--- config.mk ---
export PLATFORM = asap7
export DESIGN_NAME = pipelined_addsub_flat
export DESIGN_NICKNAME = d
export VERILOG_FILES = /design/src/rtl/pipelined_addsub_pkg.sv /design/src/rtl/pipelined_addsub_if.sv /design/src/rtl/pipelined_addsub_seg.sv /design/src/rtl/pipelined_addsub.sv /design/src/flat_wrapper.sv
export SDC_FILE = /design/constraint.sdc
export NUM_CORES = 1
export LEC_CHECK = 0
export BUFFER_PORTS_ARGS = -buffer_cell BUFx3_ASAP7_75t_R
export CORE_MARGIN = 1
export CORE_UTILIZATION = 45
export CORNER = TC
export CTS_CLUSTER_DIAMETER = 5
export DETAILED_ROUTE_END_ITERATION = 10
export PLACE_DENSITY = 0.65
export SETUP_SLACK_MARGIN = 2.0
export SLEW_MARGIN = 10
export SYNTH_ARGS = -nofsm -noshare
export SYNTH_HDL_FRONTEND = slang
export SYNTH_SLANG_ARGS = --single-unit
export TNS_END_PERCENT = 1
--- constraint.sdc ---
# times in ps, capacitances in fF
create_clock -name clk -period 400 [get_ports clk]
set_clock_uncertainty 15 [all_clocks]
set_input_delay 0 -clock clk [delete_from_list [all_inputs] [get_ports clk]]
set_output_delay 0 -clock clk [all_outputs]
set_load 2 [all_outputs]
--- src/rtl/pipelined_addsub_pkg.sv ---
// Shared definitions for the pipelined add/subtract unit: operation mode
// encoding and the pipeline depth derivation.
package addsub_pkg;

  typedef enum logic {
    MODE_ADD = 1'b0,
    MODE_SUB = 1'b1
  } mode_e;

  // Number of SEG-bit stages needed to cover a WIDTH-bit operand.
  function automatic int unsigned calc_stages(int unsigned width, int unsigned seg);
    return (seg == 0) ? 0 : width / seg;
  endfunction

  // WIDTH must split evenly into at least one SEG-bit segment.
  function automatic bit cfg_ok(int unsigned width, int unsigned seg);
    return (seg >= 1) && (width >= seg) && ((width % seg) == 0);
  endfunction

endpackage

--- src/rtl/pipelined_addsub_if.sv ---
// Operand/result handshake bundle for pipelined_addsub.
interface pipelined_addsub_if #(
  parameter int unsigned WIDTH = 16
) ();

  logic             in_valid;
  logic             in_ready;
  logic [WIDTH-1:0] a;
  logic [WIDTH-1:0] b;
  logic             ci;
  logic             sub;
  logic             out_valid;
  logic             out_ready;
  logic [WIDTH-1:0] r;
  logic             co;
  logic             ovf;
  logic             zero;

  modport master (
    output in_valid, a, b, ci, sub, out_ready,
    input  in_ready, out_valid, r, co, ovf, zero
  );

  modport slave (
    input  in_valid, a, b, ci, sub, out_ready,
    output in_ready, out_valid, r, co, ovf, zero
  );

endinterface

--- src/rtl/pipelined_addsub_seg.sv ---
// Combinational SEG-bit ripple adder slice; one instance per pipeline stage.
module addsub_seg #(
  parameter int unsigned SEG = 4
) (
  input  logic [SEG-1:0] a,
  input  logic [SEG-1:0] b,
  input  logic           cin,
  output logic [SEG-1:0] s,
  output logic           cout,
  output logic           ctop
);

  // Ripple the carry through the slice; ctop is the carry into the top bit.
  always_comb begin : ripple
    logic [SEG:0] c;
    c    = '0;
    s    = '0;
    c[0] = cin;
    for (int unsigned i = 0; i < SEG; i++) begin
      s[i]   = a[i] ^ b[i] ^ c[i];
      c[i+1] = (a[i] & b[i]) | (c[i] & (a[i] ^ b[i]));
    end
    cout = c[SEG];
    ctop = c[SEG-1];
  end

endmodule

--- src/rtl/pipelined_addsub.sv ---
// Pipelined WIDTH-bit add/subtract: an input register captures the operands,
// then one SEG-bit segment is resolved per stage with the carry registered
// between stages. The whole pipe advances or stalls as a single unit.
module pipelined_addsub
  import addsub_pkg::*;
#(
  parameter int unsigned WIDTH = 16,
  parameter int unsigned SEG   = 4
) (
  input logic              clk,
  input logic              rst,
  pipelined_addsub_if.slave bus
);

  localparam int unsigned STAGES = calc_stages(WIDTH, SEG);

  if (!cfg_ok(WIDTH, SEG)) begin : g_cfg_err
    $error("pipelined_addsub: WIDTH must be a non-zero multiple of SEG");
  end

  logic advance;
  logic take;

  // Register slot k feeds segment k: valid bit, raw operands (skew), carry
  // into segment k and the low result bits resolved so far.
  logic             v_q [STAGES];
  logic [WIDTH-1:0] a_q [STAGES];
  logic [WIDTH-1:0] b_q [STAGES];
  logic             c_q [STAGES];
  logic [WIDTH-1:0] r_q [STAGES];

  // Per-segment combinational results.
  logic [SEG-1:0]   ss   [STAGES];
  logic             sco  [STAGES];
  logic             sct  [STAGES];
  logic [WIDTH-1:0] part [STAGES];

  // Output stage.
  logic             out_v;
  logic [WIDTH-1:0] r_o;
  logic             co_o;
  logic             ovf_o;
  logic             zero_o;

  assign advance      = bus.out_ready | ~out_v;
  assign take         = bus.in_valid & advance;
  assign bus.in_ready = advance;

  assign bus.out_valid = out_v;
  assign bus.r         = r_o;
  assign bus.co        = co_o;
  assign bus.ovf       = ovf_o;
  assign bus.zero      = zero_o;

  for (genvar k = 0; k < STAGES; k++) begin : g_seg
    addsub_seg #(.SEG(SEG)) u_seg (
      .a    (a_q[k][k*SEG +: SEG]),
      .b    (b_q[k][k*SEG +: SEG]),
      .cin  (c_q[k]),
      .s    (ss[k]),
      .cout (sco[k]),
      .ctop (sct[k])
    );

    // Merge this segment's sum into the partial result carried so far.
    always_comb begin
      part[k]                = r_q[k];
      part[k][k*SEG +: SEG]  = ss[k];
    end
  end

  // Advance the valid chain, skew data and carries; the output registers only
  // take a new value when a valid op arrives, so bubbles leave them untouched.
  always_ff @(posedge clk) begin
    if (rst) begin
      for (int unsigned k = 0; k < STAGES; k++) begin
        v_q[k] <= 1'b0;
      end
      out_v  <= 1'b0;
      r_o    <= '0;
      co_o   <= 1'b0;
      ovf_o  <= 1'b0;
      zero_o <= 1'b0;
    end else if (advance) begin
      v_q[0] <= take;
      if (take) begin
        a_q[0] <= bus.a;
        b_q[0] <= (mode_e'(bus.sub) == MODE_SUB) ? ~bus.b : bus.b;
        c_q[0] <= (mode_e'(bus.sub) == MODE_SUB) ? 1'b1 : bus.ci;
        r_q[0] <= '0;
      end
      for (int unsigned k = 1; k < STAGES; k++) begin
        v_q[k] <= v_q[k-1];
        a_q[k] <= a_q[k-1];
        b_q[k] <= b_q[k-1];
        c_q[k] <= sco[k-1];
        r_q[k] <= part[k-1];
      end
      out_v <= v_q[STAGES-1];
      if (v_q[STAGES-1]) begin
        r_o    <= part[STAGES-1];
        co_o   <= sco[STAGES-1];
        ovf_o  <= sco[STAGES-1] ^ sct[STAGES-1];
        zero_o <= (part[STAGES-1] == '0);
      end
    end
  end

endmodule

--- src/flat_wrapper.sv ---
// flat-port wrapper written by rule: the top's interface ports become plain ports
module pipelined_addsub_flat import addsub_pkg::*;
#(
  parameter int unsigned WIDTH = 16,
  parameter int unsigned SEG   = 4
)
  (clk, rst, bus_in_valid, bus_a, bus_b, bus_ci, bus_sub, bus_out_ready, bus_in_ready, bus_out_valid, bus_r, bus_co, bus_ovf, bus_zero);
  pipelined_addsub_if #(.WIDTH(WIDTH)) bus_i ();
  input logic clk;
  input logic rst;
  input wire logic [$bits(bus_i.in_valid)-1:0] bus_in_valid;
  input wire logic [$bits(bus_i.a)-1:0] bus_a;
  input wire logic [$bits(bus_i.b)-1:0] bus_b;
  input wire logic [$bits(bus_i.ci)-1:0] bus_ci;
  input wire logic [$bits(bus_i.sub)-1:0] bus_sub;
  input wire logic [$bits(bus_i.out_ready)-1:0] bus_out_ready;
  output wire logic [$bits(bus_i.in_ready)-1:0] bus_in_ready;
  output wire logic [$bits(bus_i.out_valid)-1:0] bus_out_valid;
  output wire logic [$bits(bus_i.r)-1:0] bus_r;
  output wire logic [$bits(bus_i.co)-1:0] bus_co;
  output wire logic [$bits(bus_i.ovf)-1:0] bus_ovf;
  output wire logic [$bits(bus_i.zero)-1:0] bus_zero;
  assign bus_i.in_valid = bus_in_valid;
  assign bus_i.a = bus_a;
  assign bus_i.b = bus_b;
  assign bus_i.ci = bus_ci;
  assign bus_i.sub = bus_sub;
  assign bus_i.out_ready = bus_out_ready;
  assign bus_in_ready = bus_i.in_ready;
  assign bus_out_valid = bus_i.out_valid;
  assign bus_r = bus_i.r;
  assign bus_co = bus_i.co;
  assign bus_ovf = bus_i.ovf;
  assign bus_zero = bus_i.zero;
  pipelined_addsub #(.WIDTH(WIDTH), .SEG(SEG)) u_core (.clk(clk), .rst(rst), .bus(bus_i));
endmodule
==> flow_summary_export.csv, run 1 <==
group,metric,value,unit
outcome,outcome,"complete, no violations",
hold_path,hold_depth,7,
final_layout,syn2layout_area_growth,28.66,%
setup_path,rr_worst_depth,11,
setup_path,critPathMaxFanout,3,
hold_path,holdPathEnd,"u_core.a_q[0][1]",
clock_tree,clk_latency,84,ps
clock_tree,htreeDepth,4,
logic_synthesis,yosys.area.top_type,"DFFHQNx1",
final_layout,multi_input_area,35.18,µm²
timing,min_period,379.6,ps
final_layout,seq_area,38.49,µm²
final_layout,fin_nets,848,
setup_path,crit_type,"reg2reg",
global_route,grt_pass1_vias,5324,
logic_synthesis,synth_most_common_cell,"DFFHQNx1",
logic_synthesis,synth_flop_cell,"DFFHQNx1",
drt,routedWlPerCell,1.634,µm
logic_synthesis,synth_common_cells,"DFFHQNx1 (132), INVx1 (93), AOI21x1 (89)",
hold_path,hold_start,"bus_a[1]",
timing,fmax,2634,MHz
final_layout,n_antenna_cell,0,
floorplanning,die_w,15.50,µm
place,gp_congestion,0.5217,
pwr,p_leak,95.11,nW
global_route,m4_usage,3.701,%
logic_synthesis,syn-cell-area,81.95,µm²
setup_path,rr_endpoint,"u_core.bus.zero",
setup_path,crit_arrival,434,ps
drt,drt-total-wl,1477,µm
logic_synthesis,yosys_warnings,1,
pwr,power_density,12190,nW/µm²
final_layout,final_layout_size_suffix_gt1_share,48.39,%
logic_synthesis,ys_seq_elements,132,
floorplanning,ios,59,
drt,first_pass_iters,4,
setup_path,start_kind,"register",
timing,hold_viol,0,
floorplanning,die_h,15.50,µm
clock_tree,cts_sinks,132,
global_route,grt_overflow_total,0,
timing,drv_slew,0,
timing,fin_crit_sh,94.91,%
floorplanning,row_count,49,
timing,slew_headroom,38.86,%
global_route,busiest_layer,"M2",
timing,setup-violations-final,0,
setup_path,endpoint_kind,"register",
place,port_buffers,58,
drt,vias,5585,
logic_synthesis,ys_top_cells_by_area,"DFFHQNx1 (47%), AOI21x1 (13%), OA21x2 (9.5%)",
clock_tree,cts_tree,"built",
timing,timing.hold.ws,2.989,ps
timing,rsz0062_at_grt,"false",
timing,tns,0,ps
setup_path,critPathRequiredTime,455,ps
final_layout,finalInstanceArea,105.4,µm²
logic_synthesis,synth_cell_types,24,
hold_path,hp-class,"in2reg",
global_route,grtUsagem2,16.82,%
timing,worstMarginPinSlew,195.6,ps
clock_tree,cts_root_buf,"BUFx4",
clock_tree,clkTransAtPathRegs,16,ps
drt,viasPerCell,6.178,
logic_synthesis,synth_top_area_share,46.97,%
global_route,grt_max_degree,78,
global_route,gr-usage-m3,14.51,%
logic_synthesis,syn-num-nets,635,
drt,drtIter0Drc,126,
global_route,track_usage,7.582,%
logic_synthesis,syn_inst,581,
place,dpl_cell_area,86.66,µm²
logic_synthesis,ys_seq_area_share,46.97,%
pwr,peakVddDrop,0.003454,V
final_layout,nFillCells,819,
drt,ant_nets,0,
drt,drc_errors,0,
floorplanning,start_util,46.07,%
place,detailed_place_hpwl,861.3,µm
clock_tree,clock_path_buffers,2,
logic_synthesis,syn_area_per_cell,0.1411,µm²
floorplanning,die_area,240.1,µm²
clock_tree,ctsResizeCount,0,
global_route,grt_pass1_wl,2393,µm
run,maxCapViolations,0,
setup_path,r2r-start,"u_core.b_q[3][12]",
clock_tree,cts_buffers,17,
floorplanning,core,177.9,µm²
setup_path,reg2reg_slack,20,ps
logic_synthesis,ys_async_sr_fraction,0,%
state kept, by name, summed over array words and instances, names as in the netlist:
signal / cells
u_core.bus.out_valid: 1
u_core.b_q: 40
u_core.a_q: 40
u_core.bus.ovf: 1
u_core.r_q: 24
u_core.bus.zero: 1
u_core.v_q: 4
u_core.bus.co: 1
u_core.c_q: 4
u_core.bus.r: 16
worst max-delay path: stages, from the launching register on:
cell      delay, ps
DFFHQNx1         55
INVx1            17
FAx1             25
INVx1            17
FAx1             32
FAx1             34
INVx1            24
FAx1             44
BUFx3            26
NOR2x1            9
AND5x1           44
AO31x2           23
logic make-up (layout without fill, tap and decap cells):
kind of cell	count (synthesis)	count (layout)	synth area share, %
and+or+nand+nor	72	72	8.557
adders and majority gates	16	16	3.985
DFF	132	132	46.97
AOI/OAI and AO/OA	204	204	27.25
xor gates and xnor gates	16	16	3.131
buffers and inverters	141	366	10.10
metal layers:
layer,vias to the layer above,routed length (µm)
M1,2337,-
M2,3015,606
M3,209,734
M4,24,108
M5,0,28
M6,0,0
M7,-,0
cells in the final DEF (no fill, tap or decap), types with 16 or more instances in the layout:
master,synthesis,layout
OA21x2,76,76
AO21x1,16,16
OR3x1,23,23
INVx1,93,93
FAx1,16,16
DFFHQNx1,132,132
OA211x2,22,22
BUFx3,7,69
BUFx10,0,17
AND4x1,35,35
AOI21x1,89,89
BUFx2,31,171
XNOR2x2,16,16
how the worst max path moves through the flow:
stage	from	end	slack [ps]	cells after the start
2_1_floorplan	u_core.b_q[3][12]	u_core.bus.zero	33	10
3_3_place_gp	u_core.b_q[3][12]	u_core.bus.zero	23	10
3_5_place_dp	u_core.b_q[3][12]	u_core.bus.zero	14	10
4_1_cts	u_core.b_q[3][12]	u_core.bus.zero	16	10
5_1_grt	u_core.b_q[3][12]	u_core.bus.zero	6	11
6_report	u_core.b_q[3][12]	u_core.bus.zero	20	11
final cells by class:
cell class / instances / area share (%)
clock inverters: 7 / 0.5531
inverters: 94 / 3.913
clock buffers: 24 / 5.268
flip-flops and latches: 132 / 36.50
repair buffers: 241 / 17.69
well taps: 98 / 2.710
multi-input cells: 308 / 33.37
repair_timing:
item,4_1_cts,5_1_grt
setup endpoints to repair,0,1
hold endpoints to repair,51,13
hold buffers,147,24
setup buffers,0,2
per-stage QoR:
step                      worst slack, ps  utilization, %  instances  power (mW)
after floorplan                     32.79               -        581      0.7585
after global placement              23.13           48.72        700      0.7866
after detailed placement            13.85           48.72        700      0.7892
after CTS                           15.72           58.19        878       1.280
after global routing                6.079           59.27        904       1.322
final                               20.38           59.27        904       1.285
where the power goes:
group	leakage (nW)	switching [mW]	total [mW]	internal [mW]
sequential	29.9	0.0539	0.561	0.508
clock	9.14	0.162	0.464	0.301
combinational	56.1	0.120	0.260	0.139
total	95.1	0.337	1.29	0.948
Note: power is estimated with default switching activity, not from simulation.
==> run 2: changes to the inputs <==
Settings changed: BUFFER_PORTS_ARGS -buffer_cell BUFx3_ASAP7_75t_R to -buffer_cell BUFx2_ASAP7_75t_R.
==> run 2 against run 1 <==
Via count fell by 0.64%. First-iteration DRC count grew 10%. Worst hold slack better by 0.79 ps. Total power shrank 1.7%. Wire length down 3.2%. Critical path type unchanged. Sequential power about the same.
==> flow_summary_export.csv, run 2 (synthesized netlist as in run 1, its figures left out) <==
group,metric,value,unit
outcome,outcome,"complete, no violations",
floorplanning,start_util,46.07,%
timing,tns,0,ps
setup_path,r2r-start,"u_core.b_q[3][12]",
global_route,grt_max_degree,99,
floorplanning,die_area,240.1,µm²
setup_path,rr_worst_depth,10,
timing,fin_crit_sh,95.01,%
clock_tree,ctsResizeCount,0,
global_route,grt_overflow_total,0,
timing,min_period,380.1,ps
timing,setup-violations-final,0,
clock_tree,htreeDepth,4,
clock_tree,cts_sinks,132,
place,detailed_place_hpwl,854.9,µm
timing,fmax,2631,MHz
drt,first_pass_iters,4,
timing,slew_headroom,39.79,%
final_layout,final_layout_size_suffix_gt1_share,47.53,%
drt,drtIter0Drc,139,
final_layout,syn2layout_area_growth,26.08,%
pwr,pwr-share-clk,35.6,%
drt,viasPerCell,6.242,
timing,timing.hold.ws,3.776,ps
floorplanning,die_h,15.50,µm
pwr,power_frac_comb,19.9,%
clock_tree,clock_path_buffers,2,
setup_path,critPathMaxFanout,3,
pwr,seqPwrFrac,44.5,%
setup_path,crit_type,"reg2reg",
clock_tree,clkTransAtPathRegs,15,ps
pwr,p_leak,90.91,nW
setup_path,rr_endpoint,"u_core.bus.zero",
clock_tree,cts_tree,"built",
global_route,grt_pass1_wl,2412,µm
final_layout,fin_util,58.09,%
setup_path,reg2reg_slack,20,ps
clock_tree,cts_buffers,17,
run,maxCapViolations,0,
timing,drv_slew,0,
setup_path,endpoint_kind,"register",
final_layout,final_common_cell,"BUFx2",
final_layout,nFillCells,805,
place,port_buffers,58,
floorplanning,die_w,15.50,µm
floorplanning,row_count,49,
final_layout,mostFrequentLayoutCells,"BUFx2 (217), DFFHQNx1 (132), INVx1 (92), AOI21x1 (89), OA21x2 (76)",
global_route,track_usage,7.564,%
hold_path,holdPathEnd,"u_core.a_q[0][8]",
drt,ant_nets,0,
global_route,grt_pass1_vias,5363,
clock_tree,cts_root_buf,"BUFx4",
drt,drc_errors,0,
pwr,switchingPower,0.3340,mW
pwr,power_density,12220,nW/µm²
drt,drt-total-wl,1429,µm
final_layout,reg.largest.list,"u_core.a_q: 40 flops, u_core.b_q: 40 flops, u_core.r_q: 24 flops",
setup_path,startpoint,"u_core.b_q[3][12]",
hold_path,hold_depth,7,
drt,routedWlPerCell,1.607,µm
setup_path,start_kind,"register",
final_layout,fin_nets,832,
pwr,power_switching_share,26.44,%
hold_path,hold_start,"bus_a[8]",
clock_tree,clk_latency,84,ps
pwr,peakVddDrop,0.003863,V
pwr,p_int,0.9290,mW
place,gp_congestion,0.5268,
drt,vias,5549,
place,dpl_cell_area,85.77,µm²
timing,rsz0062_at_grt,"false",
hold_path,hp-class,"in2reg",
timing,worstMarginPinSlew,192.7,ps
floorplanning,core,177.9,µm²
setup_path,crit_arrival,434,ps
final_layout,n_antenna_cell,0,
final_layout,finalInstanceArea,103.3,µm²
floorplanning,ios,59,
timing,hold_viol,0,
setup_path,critPathRequiredTime,454,ps
## run 2: layout make-up
class / count / area, µm² / share of cell area, %
Tap cell: 98 / 2.858 / 2.766
Clock inverter: 7 / 0.5832 / 0.5644
Inverter: 94 / 4.141 / 4.007
Sequential cell: 132 / 38.49 / 37.25
Multi-Input combinational cell: 308 / 35.18 / 34.05
Clock buffer: 25 / 5.380 / 5.207
Timing Repair Buffer: 225 / 16.69 / 16.16
## run 2: worst max-delay path, cell delays in order (launching register included)
cell and delay (ps):
DFFHQNx1 54, INVx1 16, FAx1 24, INVx1 17, FAx1 29, FAx1 39, INVx1 23, FAx1 63
NOR2x1 17, AND5x1 45, AO31x2 23
## run 2: worst max path at each step
stage / slack, ps / end / depth (start not counted)
3_3_place_gp: 23 / u_core.bus.zero / 10
4_1_cts: 18 / u_core.bus.zero / 10
5_1_grt: 7 / u_core.bus.zero / 10
3_5_place_dp: 17 / u_core.bus.zero / 10
2_1_floorplan: 33 / u_core.bus.zero / 10
6_report: 20 / u_core.bus.zero / 10
## run 2: repair_timing
item / in CTS / in global routing
setup buffers: 0 / 0
hold endpoints to repair: 52 / 21
hold buffers: 148 / 11
## run 2: power groups by stage
stage / Sequential (mW) / Clock [mW] / Combinational (mW)
floorplan: 0.564 / 0 / 0.194
global placement: 0.573 / 0 / 0.211
CTS: 0.562 / 0.454 / 0.248
finish: 0.561 / 0.450 / 0.252
detailed placement: 0.574 / 0 / 0.213
global route: 0.566 / 0.467 / 0.267
## run 2: per-layer routing
metal / up-vias / wire (µm) / GRT usage (%)
M6: 0 / 0 / 0
M4: 29 / 102 / 2.890
M1: 2307 / - / -
M7: - / 0 / 0
M5: 0 / 31 / 2.513
M3: 206 / 689 / 14.38
M2: 3007 / 607 / 17.31
## run 2: metrics by stage
| step | worst slack (ps) | power [mW] | instances |
|---|---|---|---|
| after floorplan | 32.79 | 0.7585 | 581 |
| after global placement | 22.74 | 0.7837 | 698 |
| after detailed placement | 17.20 | 0.7869 | 698 |
| after CTS | 18.16 | 1.265 | 878 |
| after global routing | 7.189 | 1.299 | 889 |
| final | 19.95 | 1.263 | 889 |
==> run 3: changes to the inputs <==
Settings changed: ABC_AREA set to 1.
==> run 3 against run 2 <==
Non-clock buffer count is 2 higher. Via count shrank 11%. Register-to-register slack better by 12 ps. First-iteration DRC count decreased by 24%. Cell area down 4.2%. Die area is 5.2% lower. Fmax is 3.3% higher. Worst hold slack improved by 0.98 ps. Flip-flop and latch count stayed put. Total power shrank 8.0%. Sequential share of layout area is 1.6 points higher. Core utilization increased by 0.63 points.
==> flow_summary_export.csv, run 3 <==
group,metric,value,unit
logic_synthesis,synth-simple-area-share,14.98,%
outcome,outcome,"complete, no violations",
setup_path,start_kind,"register",
run,maxCapViolations,0,
floorplanning,die_h,15.09,µm
setup_path,r2r-start,"u_core.a_q[3][12]",
timing,worstMarginPinSlew,204.5,ps
drt,vias,4928,
pwr,power_density,11740,nW/µm²
logic_synthesis,ys_seq_area_share,49.92,%
floorplanning,die_w,15.09,µm
setup_path,rr_endpoint,"u_core.bus.zero",
pwr,total_power,1.162,mW
logic_synthesis,ys_top_cells_by_area,"DFFHQNx1 (50%), AO21x1 (12%), NOR2x1 (10%)",
pwr,p_int,0.8573,mW
logic_synthesis,yosys.area_share.xor_xnor,3.328,%
place,detailed_place_hpwl,799.8,µm
final_layout,fin_nets,838,
logic_synthesis,syn-cell-area,77.10,µm²
global_route,grt_pass1_vias,4895,
final_layout,mostFrequentLayoutCells,"BUFx2 (221), DFFHQNx1 (132), AO21x1 (102), INVx1 (89), NOR2x1 (89)",
place,port_buffers,58,
floorplanning,die_area,227.7,µm²
floorplanning,ios,59,
global_route,grt_pass1_wl,2158,µm
logic_synthesis,syn_area_per_cell,0.1357,µm²
drt,routedWlPerCell,1.402,µm
global_route,track_usage,7.316,%
timing,min_period,368.1,ps
floorplanning,start_util,45.71,%
hold_path,hold_start,"bus_a[3]",
drt,drt-total-wl,1249,µm
drt,drc_errors,0,
logic_synthesis,synth_most_common_cell,"DFFHQNx1",
pwr,p_leak,81.65,nW
floorplanning,row_count,48,
logic_synthesis,synth_top_area_share,49.92,%
logic_synthesis,synthAdderAreaFrac,4.236,%
final_layout,n_antenna_cell,0,
final_layout,syn2layout_area_growth,28.44,%
clock_tree,cts_setup_buffers,0,
clock_tree,cts_root_buf,"BUFx4",
drt,first_pass_iters,3,
global_route,grtUsagem2,16.06,%
final_layout,reg.largest.list,"u_core.a_q: 40 flops, u_core.b_q: 40 flops, u_core.r_q: 24 flops",
setup_path,crit_type,"reg2reg",
logic_synthesis,yosys_warnings,1,
global_route,grt_max_degree,63,
clock_tree,cts_sinks,132,
logic_synthesis,ys_async_sr_fraction,0,%
drt,ant_nets,0,
logic_synthesis,syn_inst,568,
global_route,gr-usage-m3,14.36,%
hold_path,hold_depth,7,
final_layout,multi_input_area,32.24,µm²
final_layout,seq_area,38.49,µm²
global_route,busiest_layer,"M2",
drt,viasPerCell,5.531,
hold_path,hp-class,"in2reg",
setup_path,reg2reg_slack,32,ps
logic_synthesis,synth_common_cells,"DFFHQNx1 (132), AO21x1 (102), INVx1 (89), NOR2x1 (89), OAI21x1 (25)",
pwr,power_frac_comb,21.2,%
pwr,peakVddDrop,0.003205,V
logic_synthesis,yosys.area.top_type,"DFFHQNx1",
logic_synthesis,synth_comb_area_leader,"compound AO/OA/AOI/OAI gates",
clock_tree,htreeDepth,4,
pwr,seqPwrFrac,46.8,%
pwr,power_switching_share,26.23,%
clock_tree,clk_latency,82,ps
global_route,grt_overflow_total,0,
hold_path,holdPathEnd,"u_core.a_q[0][3]",
place,gp_congestion,0.5308,
timing,setup-violations-final,0,
timing,slew_headroom,36.08,%
setup_path,critPathMaxFanout,2,
logic_synthesis,ys_seq_elements,132,
global_route,m4_usage,2.593,%
setup_path,critPathRequiredTime,457,ps
setup_path,endpoint_kind,"register",
pwr,pwr-share-clk,32.0,%
logic_synthesis,syn-num-nets,622,
floorplanning,core,168.7,µm²
timing,fin_crit_sh,92.02,%
logic_synthesis,synth_compound_area_share,19.27,%
clock_tree,clkTransAtPathRegs,15,ps
logic_synthesis,synth_cell_types,22,
clock_tree,cts_tree,"built",
clock_tree,clock_path_buffers,2,
final_layout,nFillCells,859,
final_layout,final_common_cell,"BUFx2",
timing,hold_viol,0,
clock_tree,cts_buffers,17,
timing,tns,0,ps
logic_synthesis,synth_flop_cell,"DFFHQNx1",
final_layout,final_layout_size_suffix_gt1_share,36.10,%
timing,fmax,2717,MHz
timing,rsz0062_at_grt,"false",
setup_path,crit_arrival,425,ps
setup_path,rr_worst_depth,12,
pwr,switchingPower,0.3049,mW
timing,drv_slew,0,
drt,drtIter0Drc,105,
[run 3: cell type report]
class,count,share of cell area [%]
inverters,91,4.049
clock inverters,2,0.1472
repair buffers,227,16.86
well taps,96,2.827
multi-input cells,315,32.55
clock buffers,28,4.697
flip-flops and latches,132,38.87
[run 3: logic make-up (layout without fill, tap and decap cells)]
logic type / count (synthesis) / in the layout
XOR/XNOR: 16 / 16
flip-flops: 132 / 132
adder cells (fa/ha/maj): 16 / 16
AO/OA/AOI/OAI: 153 / 153
AND/OR/NAND/NOR: 130 / 130
buffers and inverters: 121 / 348
[run 3: timing repair]
| item | CTS | global route |
|---|---|---|
| resized for setup | 0 | 0 |
| hold buffers | 147 | 12 |
| hold endpoints to repair | 79 | 6 |
[run 3: stage by stage]
stage          instances  utilization (%)  instance area (µm²)  setup WS (ps)  hold WS (ps)
4_1_cts              879            58.19                98.15          31.20        -27.61
3_5_place_dp         702            49.00                82.64          34.80         10.11
2_1_floorplan        568                -                77.10          53.46        -7.817
6_report             891            58.71                99.03          31.92         4.758
5_1_grt              891            58.71                99.03          15.18         1.067
3_3_place_gp         702            49.00                82.64          43.80         10.00
[run 3: metal layers]
| metal | routed length (µm) | part of all wire [%] |
|---|---|---|
| M7 | 0 | 0 |
| M6 | 0 | 0 |
| M5 | 42 | 3.4 |
| M4 | 72 | 5.8 |
| M3 | 601 | 48 |
| M2 | 533 | 43 |
[run 3: power groups by stage]
stage / clock network (mW) / logic, mW / registers (mW)
finish: 0.372 / 0.247 / 0.544
global route: 0.389 / 0.262 / 0.548
CTS: 0.375 / 0.245 / 0.545
detailed placement: 0 / 0.209 / 0.556
global placement: 0 / 0.206 / 0.555
floorplan: 0 / 0.187 / 0.550
[run 3: worst max-delay path, stage by stage, from the launching register on]
cell and delay [ps]:
DFFHQNx1 56, INVx1 17, FAx1 25, INVx1 18, FAx1 30, FAx1 32
INVx1 26, FAx1 58, NOR2x1 23, NAND2x1 18, NOR2x1 12, NAND2x1 15
AOI21x1 10
[run 3: worst max path at each step]
| stage | start | endpoint | slack, ps | depth (start not counted) |
|---|---|---|---|---|
| 3_3_place_gp | u_core.a_q[3][12] | u_core.bus.zero | 44 | 12 |
| 6_report | u_core.a_q[3][12] | u_core.bus.zero | 32 | 12 |
| 5_1_grt | u_core.a_q[3][12] | u_core.bus.zero | 15 | 12 |
| 2_1_floorplan | u_core.a_q[3][12] | u_core.bus.zero | 53 | 12 |
| 4_1_cts | u_core.a_q[3][12] | u_core.bus.zero | 31 | 12 |
| 3_5_place_dp | u_core.a_q[3][12] | u_core.bus.zero | 35 | 12 |
